<file path="src/rtl/stage_mem_lsu.sv">
// Memory-stage load/store unit: takes one op from EX and runs a single-outstanding
// data-bus transaction, with store lane steering, load extraction and a bus timeout.
module stage_mem_lsu #(
    parameter int unsigned TIMEOUT_CYCLES = 255
) (
    input  logic        i_clock,
    input  logic        i_reset,
    input  logic        i_req_valid,
    output logic        o_req_ready,
    input  logic        i_req_we,
    input  logic [2:0]  i_req_funct3,
    input  logic [31:0] i_req_addr,
    input  logic [31:0] i_req_wdata,
    input  logic [4:0]  i_req_rd,
    output logic        o_bus_valid,
    input  logic        i_bus_ready,
    output logic        o_bus_we,
    output logic [31:0] o_bus_addr,
    output logic [31:0] o_bus_wdata,
    output logic [3:0]  o_bus_be,
    input  logic        i_bus_rvalid,
    input  logic [31:0] i_bus_rdata,
    output logic        o_reg_we,
    output logic [4:0]  o_reg_wr_addr,
    output logic [31:0] o_reg_wr_data,
    output logic        o_misaligned,
    output logic        o_bus_error
);
    typedef enum logic [1:0] {IDLE, REQ, WAIT} state_t;

    state_t      state_q, state_d;
    logic        we_q, we_d;
    logic [2:0]  f3_q, f3_d;
    logic [1:0]  off_q, off_d;
    logic [4:0]  rd_q, rd_d;
    logic [7:0]  cnt_q, cnt_d;
    logic [31:0] bus_addr_q, bus_addr_d;
    logic [31:0] bus_wdata_q, bus_wdata_d;
    logic [3:0]  bus_be_q, bus_be_d;
    logic        reg_we_q, reg_we_d;
    logic [4:0]  wr_addr_q, wr_addr_d;
    logic [31:0] wr_data_q, wr_data_d;
    logic        misal_q, misal_d;
    logic        err_q, err_d;

    logic        accept, illegal, misal, last_cycle;
    logic [3:0]  be_new;
    logic [31:0] wdata_new, ld_data;
    logic [7:0]  ld_byte;
    logic [15:0] ld_half;

    assign o_req_ready = (state_q == IDLE) && i_reset;
    assign accept      = i_req_valid && o_req_ready;
    assign illegal     = i_req_we ? (i_req_funct3 >= 3'd3)
                                  : (i_req_funct3 == 3'd3 || i_req_funct3 >= 3'd6);
    assign misal       = (i_req_funct3[1:0] == 2'd1 && i_req_addr[0]) ||
                         (i_req_funct3[1:0] == 2'd2 && i_req_addr[1:0] != 2'd0);
    assign last_cycle  = (cnt_q == 8'(TIMEOUT_CYCLES - 1));

    always_comb begin
        be_new    = 4'b1111;
        wdata_new = i_req_wdata;
        if (i_req_we) begin
            unique case (i_req_funct3[1:0])
                2'd0: begin
                    be_new    = 4'b0001 << i_req_addr[1:0];
                    wdata_new = {4{i_req_wdata[7:0]}};
                end
                2'd1: begin
                    be_new    = i_req_addr[1] ? 4'b1100 : 4'b0011;
                    wdata_new = {2{i_req_wdata[15:0]}};
                end
                default: ;
            endcase
        end
    end

    always_comb begin
        ld_byte = i_bus_rdata[8*off_q +: 8];
        ld_half = i_bus_rdata[16*off_q[1] +: 16];
        unique case (f3_q)
            3'd0:    ld_data = {{24{ld_byte[7]}}, ld_byte};
            3'd1:    ld_data = {{16{ld_half[15]}}, ld_half};
            3'd4:    ld_data = {24'd0, ld_byte};
            3'd5:    ld_data = {16'd0, ld_half};
            default: ld_data = i_bus_rdata;
        endcase
    end

    always_comb begin
        state_d     = state_q;
        we_d        = we_q;
        f3_d        = f3_q;
        off_d       = off_q;
        rd_d        = rd_q;
        cnt_d       = cnt_q;
        bus_addr_d  = bus_addr_q;
        bus_wdata_d = bus_wdata_q;
        bus_be_d    = bus_be_q;
        reg_we_d    = 1'b0;
        wr_addr_d   = wr_addr_q;
        wr_data_d   = wr_data_q;
        misal_d     = 1'b0;
        err_d       = 1'b0;
        unique case (state_q)
            IDLE: begin
                if (accept) begin
                    if (illegal || misal) begin
                        misal_d = 1'b1;
                    end else begin
                        state_d     = REQ;
                        we_d        = i_req_we;
                        f3_d        = i_req_funct3;
                        off_d       = i_req_addr[1:0];
                        rd_d        = i_req_rd;
                        cnt_d       = 8'd0;
                        bus_addr_d  = {i_req_addr[31:2], 2'b00};
                        bus_wdata_d = wdata_new;
                        bus_be_d    = be_new;
                    end
                end
            end
            REQ, WAIT: begin
                cnt_d = cnt_q + 8'd1;
                // A response completes the op only once the request has been taken,
                // and wins over a timeout landing on the same cycle.
                if (i_bus_rvalid && (state_q == WAIT || i_bus_ready)) begin
                    state_d = IDLE;
                    if (!we_q && rd_q != 5'd0) begin
                        reg_we_d  = 1'b1;
                        wr_addr_d = rd_q;
                        wr_data_d = ld_data;
                    end
                end else if (last_cycle) begin
                    state_d = IDLE;
                    err_d   = 1'b1;
                end else if (state_q == REQ && i_bus_ready) begin
                    state_d = WAIT;
                end
            end
            default: state_d = IDLE;
        endcase
    end

    always_ff @(posedge i_clock or negedge i_reset) begin
        if (!i_reset) begin
            state_q     <= IDLE;
            we_q        <= 1'b0;
            f3_q        <= 3'd0;
            off_q       <= 2'd0;
            rd_q        <= 5'd0;
            cnt_q       <= 8'd0;
            bus_addr_q  <= 32'd0;
            bus_wdata_q <= 32'd0;
            bus_be_q    <= 4'd0;
            reg_we_q    <= 1'b0;
            wr_addr_q   <= 5'd0;
            wr_data_q   <= 32'd0;
            misal_q     <= 1'b0;
            err_q       <= 1'b0;
        end else begin
            state_q     <= state_d;
            we_q        <= we_d;
            f3_q        <= f3_d;
            off_q       <= off_d;
            rd_q        <= rd_d;
            cnt_q       <= cnt_d;
            bus_addr_q  <= bus_addr_d;
            bus_wdata_q <= bus_wdata_d;
            bus_be_q    <= bus_be_d;
            reg_we_q    <= reg_we_d;
            wr_addr_q   <= wr_addr_d;
            wr_data_q   <= wr_data_d;
            misal_q     <= misal_d;
            err_q       <= err_d;
        end
    end

    assign o_bus_valid   = (state_q == REQ);
    assign o_bus_we      = we_q;
    assign o_bus_addr    = bus_addr_q;
    assign o_bus_wdata   = bus_wdata_q;
    assign o_bus_be      = bus_be_q;
    assign o_reg_we      = reg_we_q;
    assign o_reg_wr_addr = wr_addr_q;
    assign o_reg_wr_data = wr_data_q;
    assign o_misaligned  = misal_q;
    assign o_bus_error   = err_q;
endmodule

</file>
<file path="config.mk">
export PLATFORM = asap7
export DESIGN_NAME = stage_mem_lsu
export DESIGN_NICKNAME = d
export VERILOG_FILES = /design/src/rtl/stage_mem_lsu.sv
export SDC_FILE = /design/constraint.sdc
export NUM_CORES = 1
export LEC_CHECK = 0
export BUFFER_PORTS_ARGS = -buffer_cell BUFx2_ASAP7_75t_R
export CORE_AREA = 1 1 17.8 18
export CORNER = TC
export DETAILED_ROUTE_END_ITERATION = 7
export DIE_AREA = 0 0 18.8 19
export PLACE_DENSITY_LB_ADDON = 0.2
export SETUP_SLACK_MARGIN = 50.0
export SLEW_MARGIN = 30
export SYNTH_ARGS = -nofsm -noshare
export SYNTH_HDL_FRONTEND = slang
export SYNTH_SLANG_ARGS = --single-unit
</file>
<file path="constraint.sdc">
# times in ps, capacitances in fF
create_clock -name i_clock -period 526 [get_ports i_clock]
set_clock_uncertainty 15 [all_clocks]
set_input_delay 52.6 -clock i_clock [delete_from_list [all_inputs] [get_ports i_clock]]
set_output_delay 52.6 -clock i_clock [all_outputs]
set_load 0.5 [all_outputs]
</file>
==> metrics.yaml, run 1 <==
status: "completed"
routed_wl_um: 2540
yosysMostFrequentCell: "INVx1"
cts_buffers: 17
initial_utilization: 0.345
grt_pass1_wl_um: 3910
cp_cell_sequence: "INVx1 > AO21x1 > AOI22x1 > OA211x2 > BUFx2 > AOI21x1"
synthFlopType: "DFFASRHQNx1"
path_clk_slew_ps: 16
ios: 221
portBuffers: 218
clock.fmax_mhz: 2670
dr.pass1.iters: 4
grt_pass1_vias: 7657
dp_slack_ps: 138
yosysUniqueCellTypes: 37
antennaDiodeCount: 0
drc_errors: 0
clock_latency_ps: 85
drt_iter0_markers: 209
synth_fa_ha_area_frac: 0
placed_area_um2: 119
path_delay_family: "compound AO/OA/AOI/OAI gates"
cts_hold_buf: 138
tightestPinTransition_ps: 217
synth_area_leaders: "DFFASRHQNx1 (50%), AO21x1 (9.8%), INVx1 (6.0%)"
syn_inst: 691
critical_path_class: "reg2reg"
start_kind: "flop"
dpl.cell_count: 1131
rows: 62
place_congestion: 0.556
ys_warn_count: 1
grt_max_degree: 68
cp_slowest_cell: "DFFASRHQNx1"
hpwl_um: 1860
ys_seq_area_frac: 0.498
viasPerCell: 6.19
instances_no_fill: 1317
synth_comb_area_leader: "compound AO/OA/AOI/OAI gates"
final_hold_viol_count: 0
slew-limit-headroom: 0.321
min_path_type: "in2reg"
synth.top_cell.area_share: 0.498
synth-xor-area-share: 0.00332
rsz0062_at_grt: "false"
gr-total-overflow: 0
cpPeakStageDelay_ps: 103
peakVddDrop_v: 0.00223
avgSynthCellArea_um2: 0.140
drive_gt1_frac: 0.463
cp_data_arrival_time_ps: 420
cts_root_buf: "BUFx4"
synth_common_cells: "INVx1 (133), DFFASRHQNx1 (127), AO21x1 (108), AND2x2 (49), NOR2x1 (42)"
final_util: 0.487
synth_simple_gate_area_share: 0.149
clockBufferDepth: 2
synth_compound_area_frac: 0.249
cts_resized: 0
ys_async_sr_fraction: 1.00
worst_slack_ps: 151
p_leak_nw: 96.3
areaGrowthSynthToFinish_pct: 41.0
path_buf_inv: 2
nNetsFinal: 1290
synth-seq-cells: 127
powerDensity_nw_per_um2: 8830
whs_ps: 4.38
synth_top_area_cell: "DFFASRHQNx1"
post_drt_wl_per_cell_um: 1.92
netlist_area_um2: 96.7
die_w_um: 18.8
die_h_um: 19
slew_violations: 0
dieArea_um2: 357
finalPower_mw: 1.20
finish.instance_area_um2: 136
htreeDepth: 4
fin_crit_sh: 0.713
end_kind: "flop"
grt.total_usage: 0.0862
coreArea_um2: 280
cts_sinks: 127
setup_viol: 0
fin_crit_ps: 375
tns_ps: 0
dr_total_vias: 8147
ant_nets: 0
drv_cap: 0
crit_required_ps: 571
crit_fanout: 15
cts_tree: "built"
post-cts-setup-buffer-count: 0
-- final cells by class --
cell class	instances	area, µm²
repair buffers	382	28.3
inverters	135	5.93
multi-input cells	388	38.8
fillers	1503	144
clock inverters	14	2.35
tie cells	129	5.64
well taps	124	3.62
clock buffers	18	3.57
flip-flops and latches	127	48.1
-- state kept, by name, summed over array words and instances (netlist names) --
register	cells
f3_q	3
o_bus_we	1
o_reg_wr_addr	5
o_reg_wr_data	32
o_misaligned	1
o_bus_wdata	32
off_q	2
state_q	2
o_bus_error	1
rd_q	5
o_reg_we	1
cnt_q	8
o_bus_addr	30
o_bus_be	4
-- per-layer routing --
metal | GRT usage | vias up | routed length, µm
M7 | 0 | - | 0
M6 | 0 | 0 | 0
M5 | 0.0237 | 0 | 96
M4 | 0.0352 | 121 | 274
M3 | 0.173 | 517 | 1220
M2 | 0.191 | 4407 | 939
M1 | - | 3102 | -
-- where the power goes --
part / internal (mW) / leakage [nW] / switching (mW) / total, mW
clock: 0.158 / 7.23 / 0.143 / 0.301
combinational: 0.246 / 66.9 / 0.189 / 0.435
sequential: 0.402 / 22.1 / 0.0646 / 0.466
-- worst min-delay path, stage by stage --
cell	delay, ps
BUFx2	20
AOI21x1	11
OA211x2	25
AOI21x1	9
-- kinds of logic after synthesis --
| logic type | count (synthesis) |
|---|---|
| flops | 127 |
| simple gates | 161 |
| xor+xnor | 2 |
| compound gates | 225 |
| other cells | 2 |
| buf+inv | 174 |
-- layout by cell type, fill, tap and decap left out, types with 6 or more instances in the layout --
master,count
BUFx2,371
INVx1,133
DFFASRHQNx1,127
TIEHIx1,127
AO21x1,108
AND2x2,49
NOR2x1,42
OA211x2,34
NAND2x1,28
AOI21x1,28
BUFx10,17
OA22x2,16
OA21x2,14
AND3x1,12
OR2x2,12
OR3x1,10
AOI22x1,7
BUFx3,6
-- path summary, 6_finish.rpt --
check                                startpoint                end  slack (ps)  cells past startpoint
worst max-delay path                   off_q[1]  o_reg_wr_data[12]         151                      6
worst min-delay path            i_bus_rdata[25]   o_reg_wr_data[9]           4                      4
worst max register to register         off_q[1]  o_reg_wr_data[12]         151                      6
worst min register to register      o_bus_be[3]        o_bus_be[3]          42                      1
max in group asynchronous               i_reset   o_reg_wr_data[0]         312                      4
min in group asynchronous               i_reset    o_bus_wdata[18]          10                      3
Power figures use the tool's default switching activity.
==> run 2, diff against run 1 <==
clock period = 343 ps   (was 526 ps; I/O delays follow)
==> run 2 against run 1 <==
  * Via count rose by 8.2%
  * Maximum frequency rose by 30%
  * Sequential power rose by 52%
  * Clock power rose by 53%
==> metrics.yaml, run 2 (synthesized netlist as in run 1, its figures left out) <==
cp_data_arrival_time_ps: 348  # was 420 ps
path_delay_family: "flip-flops"  # was compound AO/OA/AOI/OAI gates
initial_utilization: 0.345  # unchanged
cp_cell_sequence: "BUFx3 > OR3x1 > AO211x2 > BUFx10 > OR4x1 > OA21x2"  # was INVx1 > AO21x1 > AOI22x1 > OA211x2 > BUFx2 > AOI21x1
final_common_cell: "BUFx2"  # unchanged
tns_ps: 0  # unchanged
rr_worst_depth: 6  # unchanged
tightestPinTransition_ps: 257  # was 217 ps
areaGrowthSynthToFinish_pct: 50.1  # was 41.0%
drv_cap: 0  # unchanged
clockBufferDepth: 2  # unchanged
htreeDepth: 4  # unchanged
start_kind: "flop"  # unchanged
reg2reg_from: "state_q[0]"  # was off_q[1]
clock.fmax_mhz: 3470  # was 2670 MHz
path_clk_slew_ps: 14  # was 16 ps
final_cell_mix: "BUFx2 (483), INVx1 (133), DFFASRHQNx1 (127), TIEHIx1 (127), AO21x1 (108)"  # was BUFx2 (371), INVx1 (133), DFFASRHQNx1 (127), TIEHIx1 (127), AO21x1 (108)
setup_viol: 0  # unchanged
slew_violations: 0  # unchanged
routed_wl_um: 2750  # was 2540 µm
die_w_um: 18.8  # unchanged
die_h_um: 19  # unchanged
drc_errors: 0  # unchanged
ios: 221  # unchanged
instances_no_fill: 1440  # was 1,317
cts_tree: "built"  # unchanged
cts_sinks: 127  # unchanged
crit_fanout: 34  # was 15
peakVddDrop_v: 0.00386  # was 0.00223 V
final_hold_viol_count: 0  # unchanged
slew-limit-headroom: 0.197  # was 0.321
fin_crit_ps: 288  # was 375 ps
grt.total_usage: 0.0928  # was 0.0862
place_congestion: 0.561  # was 0.556
cp_slowest_cell: "DFFASRHQNx1"  # unchanged
dr_total_vias: 8815  # was 8,147
drive_gt1_frac: 0.513  # was 0.463
dieArea_um2: 357  # unchanged
hpwl_um: 1890  # was 1860 µm
nNetsFinal: 1414  # was 1,290
grt_pass1_wl_um: 4210  # was 3910 µm
ant_nets: 0  # unchanged
post_drt_wl_per_cell_um: 1.91  # was 1.92 µm
dr.pass1.iters: 3  # was 4
dpl.cell_count: 1139  # was 1,131
status: "completed"  # unchanged
rsz0062_at_grt: "true"  # was false
antennaDiodeCount: 0  # unchanged
coreArea_um2: 280  # unchanged
powerDensity_nw_per_um2: 13000  # was 8830 nW/µm²
cts_buffers: 17  # unchanged
viasPerCell: 6.12  # was 6.19
fin_crit_sh: 0.840  # was 0.713
final_util: 0.518  # was 0.487
gr-total-overflow: 0  # unchanged
finalPower_mw: 1.89  # was 1.20 mW
rows: 62  # unchanged
cpPeakStageDelay_ps: 76  # was 103 ps
clock_latency_ps: 84  # was 85 ps
grt_max_degree: 78  # was 68
p_leak_nw: 107  # was 96.3 nW
r2r_end: "o_reg_wr_data[5]"  # was o_reg_wr_data[12]
crit_required_ps: 403  # was 571 ps
portBuffers: 218  # unchanged
path_buf_inv: 2  # unchanged
cts_root_buf: "BUFx4"  # unchanged
rrSetupSlack_ps: 55  # was 151 ps
drt_iter0_markers: 181  # was 209
min_path_type: "in2async"  # was in2reg
grt_pass1_vias: 8426  # was 7,657
end_kind: "flop"  # unchanged
critical_path_class: "reg2reg"  # unchanged
==> run 2: cell types whose count changed in the layout (fill, tap and decap cells not counted), sizes merged <==
cell / before / now
INV: 145 / 142
BUF: 400 / 530
CKINVDC: 4 / 0
==> run 2: worst min-delay path, stage by stage <==
cell,delay (ps)
BUFx2,13
BUFx4,26
BUFx2,23
BUFx6f,29
==> run 2: worst max path at each step <==
stage          startpoint           endpoint  slack (ps)  depth (start not counted)
2_1_floorplan    off_q[1]  o_reg_wr_data[20]          73                          6
3_3_place_gp   state_q[1]     o_bus_addr[27]          50                          6
3_5_place_dp   state_q[0]     o_bus_addr[25]          43                          6
4_1_cts        state_q[1]     o_bus_addr[21]          56                          7
5_1_grt        state_q[0]        o_bus_valid          45                          3
6_report       state_q[0]   o_reg_wr_data[5]          55                          6
==> run 2: metal layers <==
metal | wire [µm] | vias to the layer above | global-route usage | share of wire
M6 | 0 | 0 | 0 | 0
M5 | 119 | 0 | 0.0313 | 0.043
M2 | 1010 | 4765 | 0.202 | 0.37
M3 | 1320 | 570 | 0.186 | 0.48
M4 | 297 | 131 | 0.0368 | 0.11
M1 | - | 3349 | - | -
M7 | 0 | - | 0 | 0
==> run 2: area by class of cell <==
| type | count | area, µm² |
|---|---|---|
| Clock inverter | 7 | 0.598 |
| Tap cell | 124 | 3.62 |
| Inverter | 135 | 5.93 |
| Sequential cell | 127 | 48.1 |
| Multi-Input combinational cell | 388 | 38.8 |
| Clock buffer | 24 | 4.48 |
| Timing Repair Buffer | 506 | 37.8 |
| Tie cell | 129 | 5.64 |
| Fill cell | 1486 | 135 |
==> run 2: repair_timing <==
action | in CTS | in global routing
hold endpoints to repair | 238 | 30
gates cloned | 0 | 0
endpoints found under the setup margin | 26 | 29
hold buffers | 235 | 29
resized for setup | 0 | 5
setup buffers | 3 | 3
==> run 2: report_power, final <==
group          switching (mW)  internal (mW)  leakage (nW)  total, mW
Sequential             0.0921          0.617          22.1      0.709
Clock                   0.188          0.274          7.26      0.462
Combinational           0.311          0.406          77.7      0.716
Total                   0.591           1.30           107       1.89
==> run 2: per-stage QoR <==
step / hold slack (ps) / setup WS, ps / area [µm²]
final: 2.51 / 54.8 / 145
after global routing: 0.401 / 45.4 / 145
after CTS: -13.1 / 55.6 / 143
after detailed placement: 43.2 / 43.5 / 120
after global placement: 43.0 / 49.7 / 120
after floorplan: -1.86 / 73.3 / 102
==> run 3, diff against run 2 <==
clock period = 240 ps   (was 343 ps; I/O delays follow)
==> run 3 against run 2 <==
  * The run now ends with setup timing unresolved
  * Via count increased by 12%
  * Critical endpoint is now o_reg_wr_data[7]
  * Combinational power grew 120%
  * Die area unchanged
  * Clock power rose by 43%
  * Power increased by 69%
  * Critical path type unchanged
==> metrics.yaml, run 3 (synthesized netlist as in run 1, its figures left out) <==
rows: 62  # unchanged
rsz0062_at_grt: "true"  # unchanged
placed_area_um2: 129  # was 120 µm²
dr_total_vias: 9876  # was 8,815
powerDensity_nw_per_um2: 18700  # was 13,000 nW/µm²
crit_required_ps: 301  # was 403 ps
clock.fmax_mhz: 3490  # was 3470 MHz
fin_crit_ps: 286  # was 288 ps
grt.total_usage: 0.0991  # was 0.0928
ios: 221  # unchanged
end_kind: "flop"  # unchanged
crit_fanout: 8  # was 34
antennaDiodeCount: 0  # unchanged
path_clk_slew_ps: 16  # was 14 ps
slew-limit-headroom: 0.725  # was 0.197
nNetsFinal: 1624  # was 1,414
min_path_type: "in2async"  # unchanged
grt_max_degree: 96  # was 78
peakVddDrop_v: 0.00578  # was 0.00386 V
critical_path_class: "reg2reg"  # unchanged
cts_root_buf: "BUFx4"  # unchanged
p_leak_nw: 148  # was 107 nW
clockBufferDepth: 2  # unchanged
finish.instance_area_um2: 171  # was 145 µm²
final_cell_mix: "BUFx2 (425), BUFx3 (250), DFFASRHQNx1 (127), TIEHIx1 (127), INVx1 (123)"  # was BUFx2 (483), INVx1 (133), DFFASRHQNx1 (127), TIEHIx1 (127), AO21x1 (108)
areaGrowthSynthToFinish_pct: 77.0  # was 50.1%
viasPerCell: 5.98  # was 6.12
start_kind: "flop"  # unchanged
place_congestion: 0.561  # about the same
ant_nets: 0  # unchanged
drt_iter0_markers: 202  # was 181
drc_errors: 0  # unchanged
whs_ps: 1.67  # was 2.51 ps
coreArea_um2: 280  # unchanged
hpwl_um: 1920  # was 1890 µm
fin_crit_sh: 1.19  # was 0.840
final_hold_viol_count: 0  # unchanged
setup_viol: 126  # was 0
cts_sinks: 127  # unchanged
drive_gt1_frac: 0.614  # was 0.513
gr-total-overflow: 0  # unchanged
portBuffers: 218  # unchanged
worst_slack_ps: -46.4  # was 54.8 ps
dr.pass1.iters: 4  # was 3
final_common_cell: "BUFx2"  # unchanged
cp_data_arrival_time_ps: 347  # was 348 ps
die_w_um: 18.8  # unchanged
dieArea_um2: 357  # unchanged
clock_latency_ps: 84  # about the same
cts_tree: "built"  # unchanged
initial_utilization: 0.345  # unchanged
violations: "setup timing"
grt_pass1_vias: 9025  # was 8,426
slew_violations: 0  # unchanged
die_h_um: 19  # unchanged
status: "complete, but fails checks"  # was completed
drv_cap: 0  # unchanged
finalPower_mw: 3.20  # was 1.89 mW
routed_wl_um: 3100  # was 2750 µm
htreeDepth: 4  # unchanged
post_drt_wl_per_cell_um: 1.88  # was 1.91 µm
cts_buffers: 17  # unchanged
tightestPinTransition_ps: 87.8  # was 257 ps
grt_pass1_wl_um: 4470  # was 4210 µm
run 3: cell type report:
type / instances / area (µm²)
fillers: 1395 / 109
flip-flops and latches: 127 / 48.1
well taps: 124 / 3.62
clock buffers: 19 / 3.78
clock inverters: 13 / 1.28
multi-input cells: 389 / 42.1
tie cells: 129 / 5.64
repair buffers: 715 / 60.3
inverters: 135 / 6.15
run 3: what timing repair did:
action	in CTS	in global routing
gates cloned	9	3
endpoints found under the hold margin	170	35
gates resized for setup	157	17
endpoints found under the setup margin	236	236
pin swaps	23	11
setup buffers	61	31
hold buffers	262	54
run 3: critical path: stages (launching register included):
cell and delay (ps):
DFFASRHQNx1 60, BUFx6f 23, BUFx6f 18, OR3x1 31
AO211x2 35, BUFx6f 25, BUFx12f 19, OR4x1 32
OA21x2 19
run 3: final timing paths:
path | from | to | cells past startpoint | slack, ps
max in group asynchronous | i_reset | o_bus_addr[29] | 7 | 73
hold / removal | i_reset | o_misaligned | 5 | 2
setup reg to reg | state_q[0] | o_reg_wr_data[7] | 8 | -46
hold reg to reg | cnt_q[6] | cnt_q[6] | 1 | 46
setup / recovery | state_q[0] | o_reg_wr_data[7] | 8 | -46
min in group i_clock | i_bus_rvalid | o_bus_error | 6 | 3
run 3: per-stage QoR:
stage	setup WS (ps)	TNS, ps	std cells	utilization
after CTS	-41.3	-3930	1562	0.580
after global placement	-32.4	-2061	1198	0.460
after global routing	-52.1	-5563	1651	0.610
after floorplan	-23.7	-878	818	-
after detailed placement	-34.8	-2140	1198	0.460
final	-46.4	-4554	1651	0.610
run 3: report_power, final:
group	switching, mW	leakage, nW	internal [mW]
sequential	0.107	22.1	0.881
combinational	0.589	118	0.960
clock	0.302	7.23	0.356
run 3: routing by layer:
| layer | wire (µm) | track usage | part of all wire | vias up |
|---|---|---|---|---|
| M5 | 153 | 0.0364 | 0.049 | 0 |
| M1 | - | - | - | 3772 |
| M7 | 0 | 0 | 0 | - |
| M6 | 0 | 0 | 0 | 0 |
| M2 | 1020 | 0.208 | 0.33 | 5286 |
| M3 | 1600 | 0.207 | 0.52 | 670 |
| M4 | 325 | 0.0339 | 0.10 | 148 |
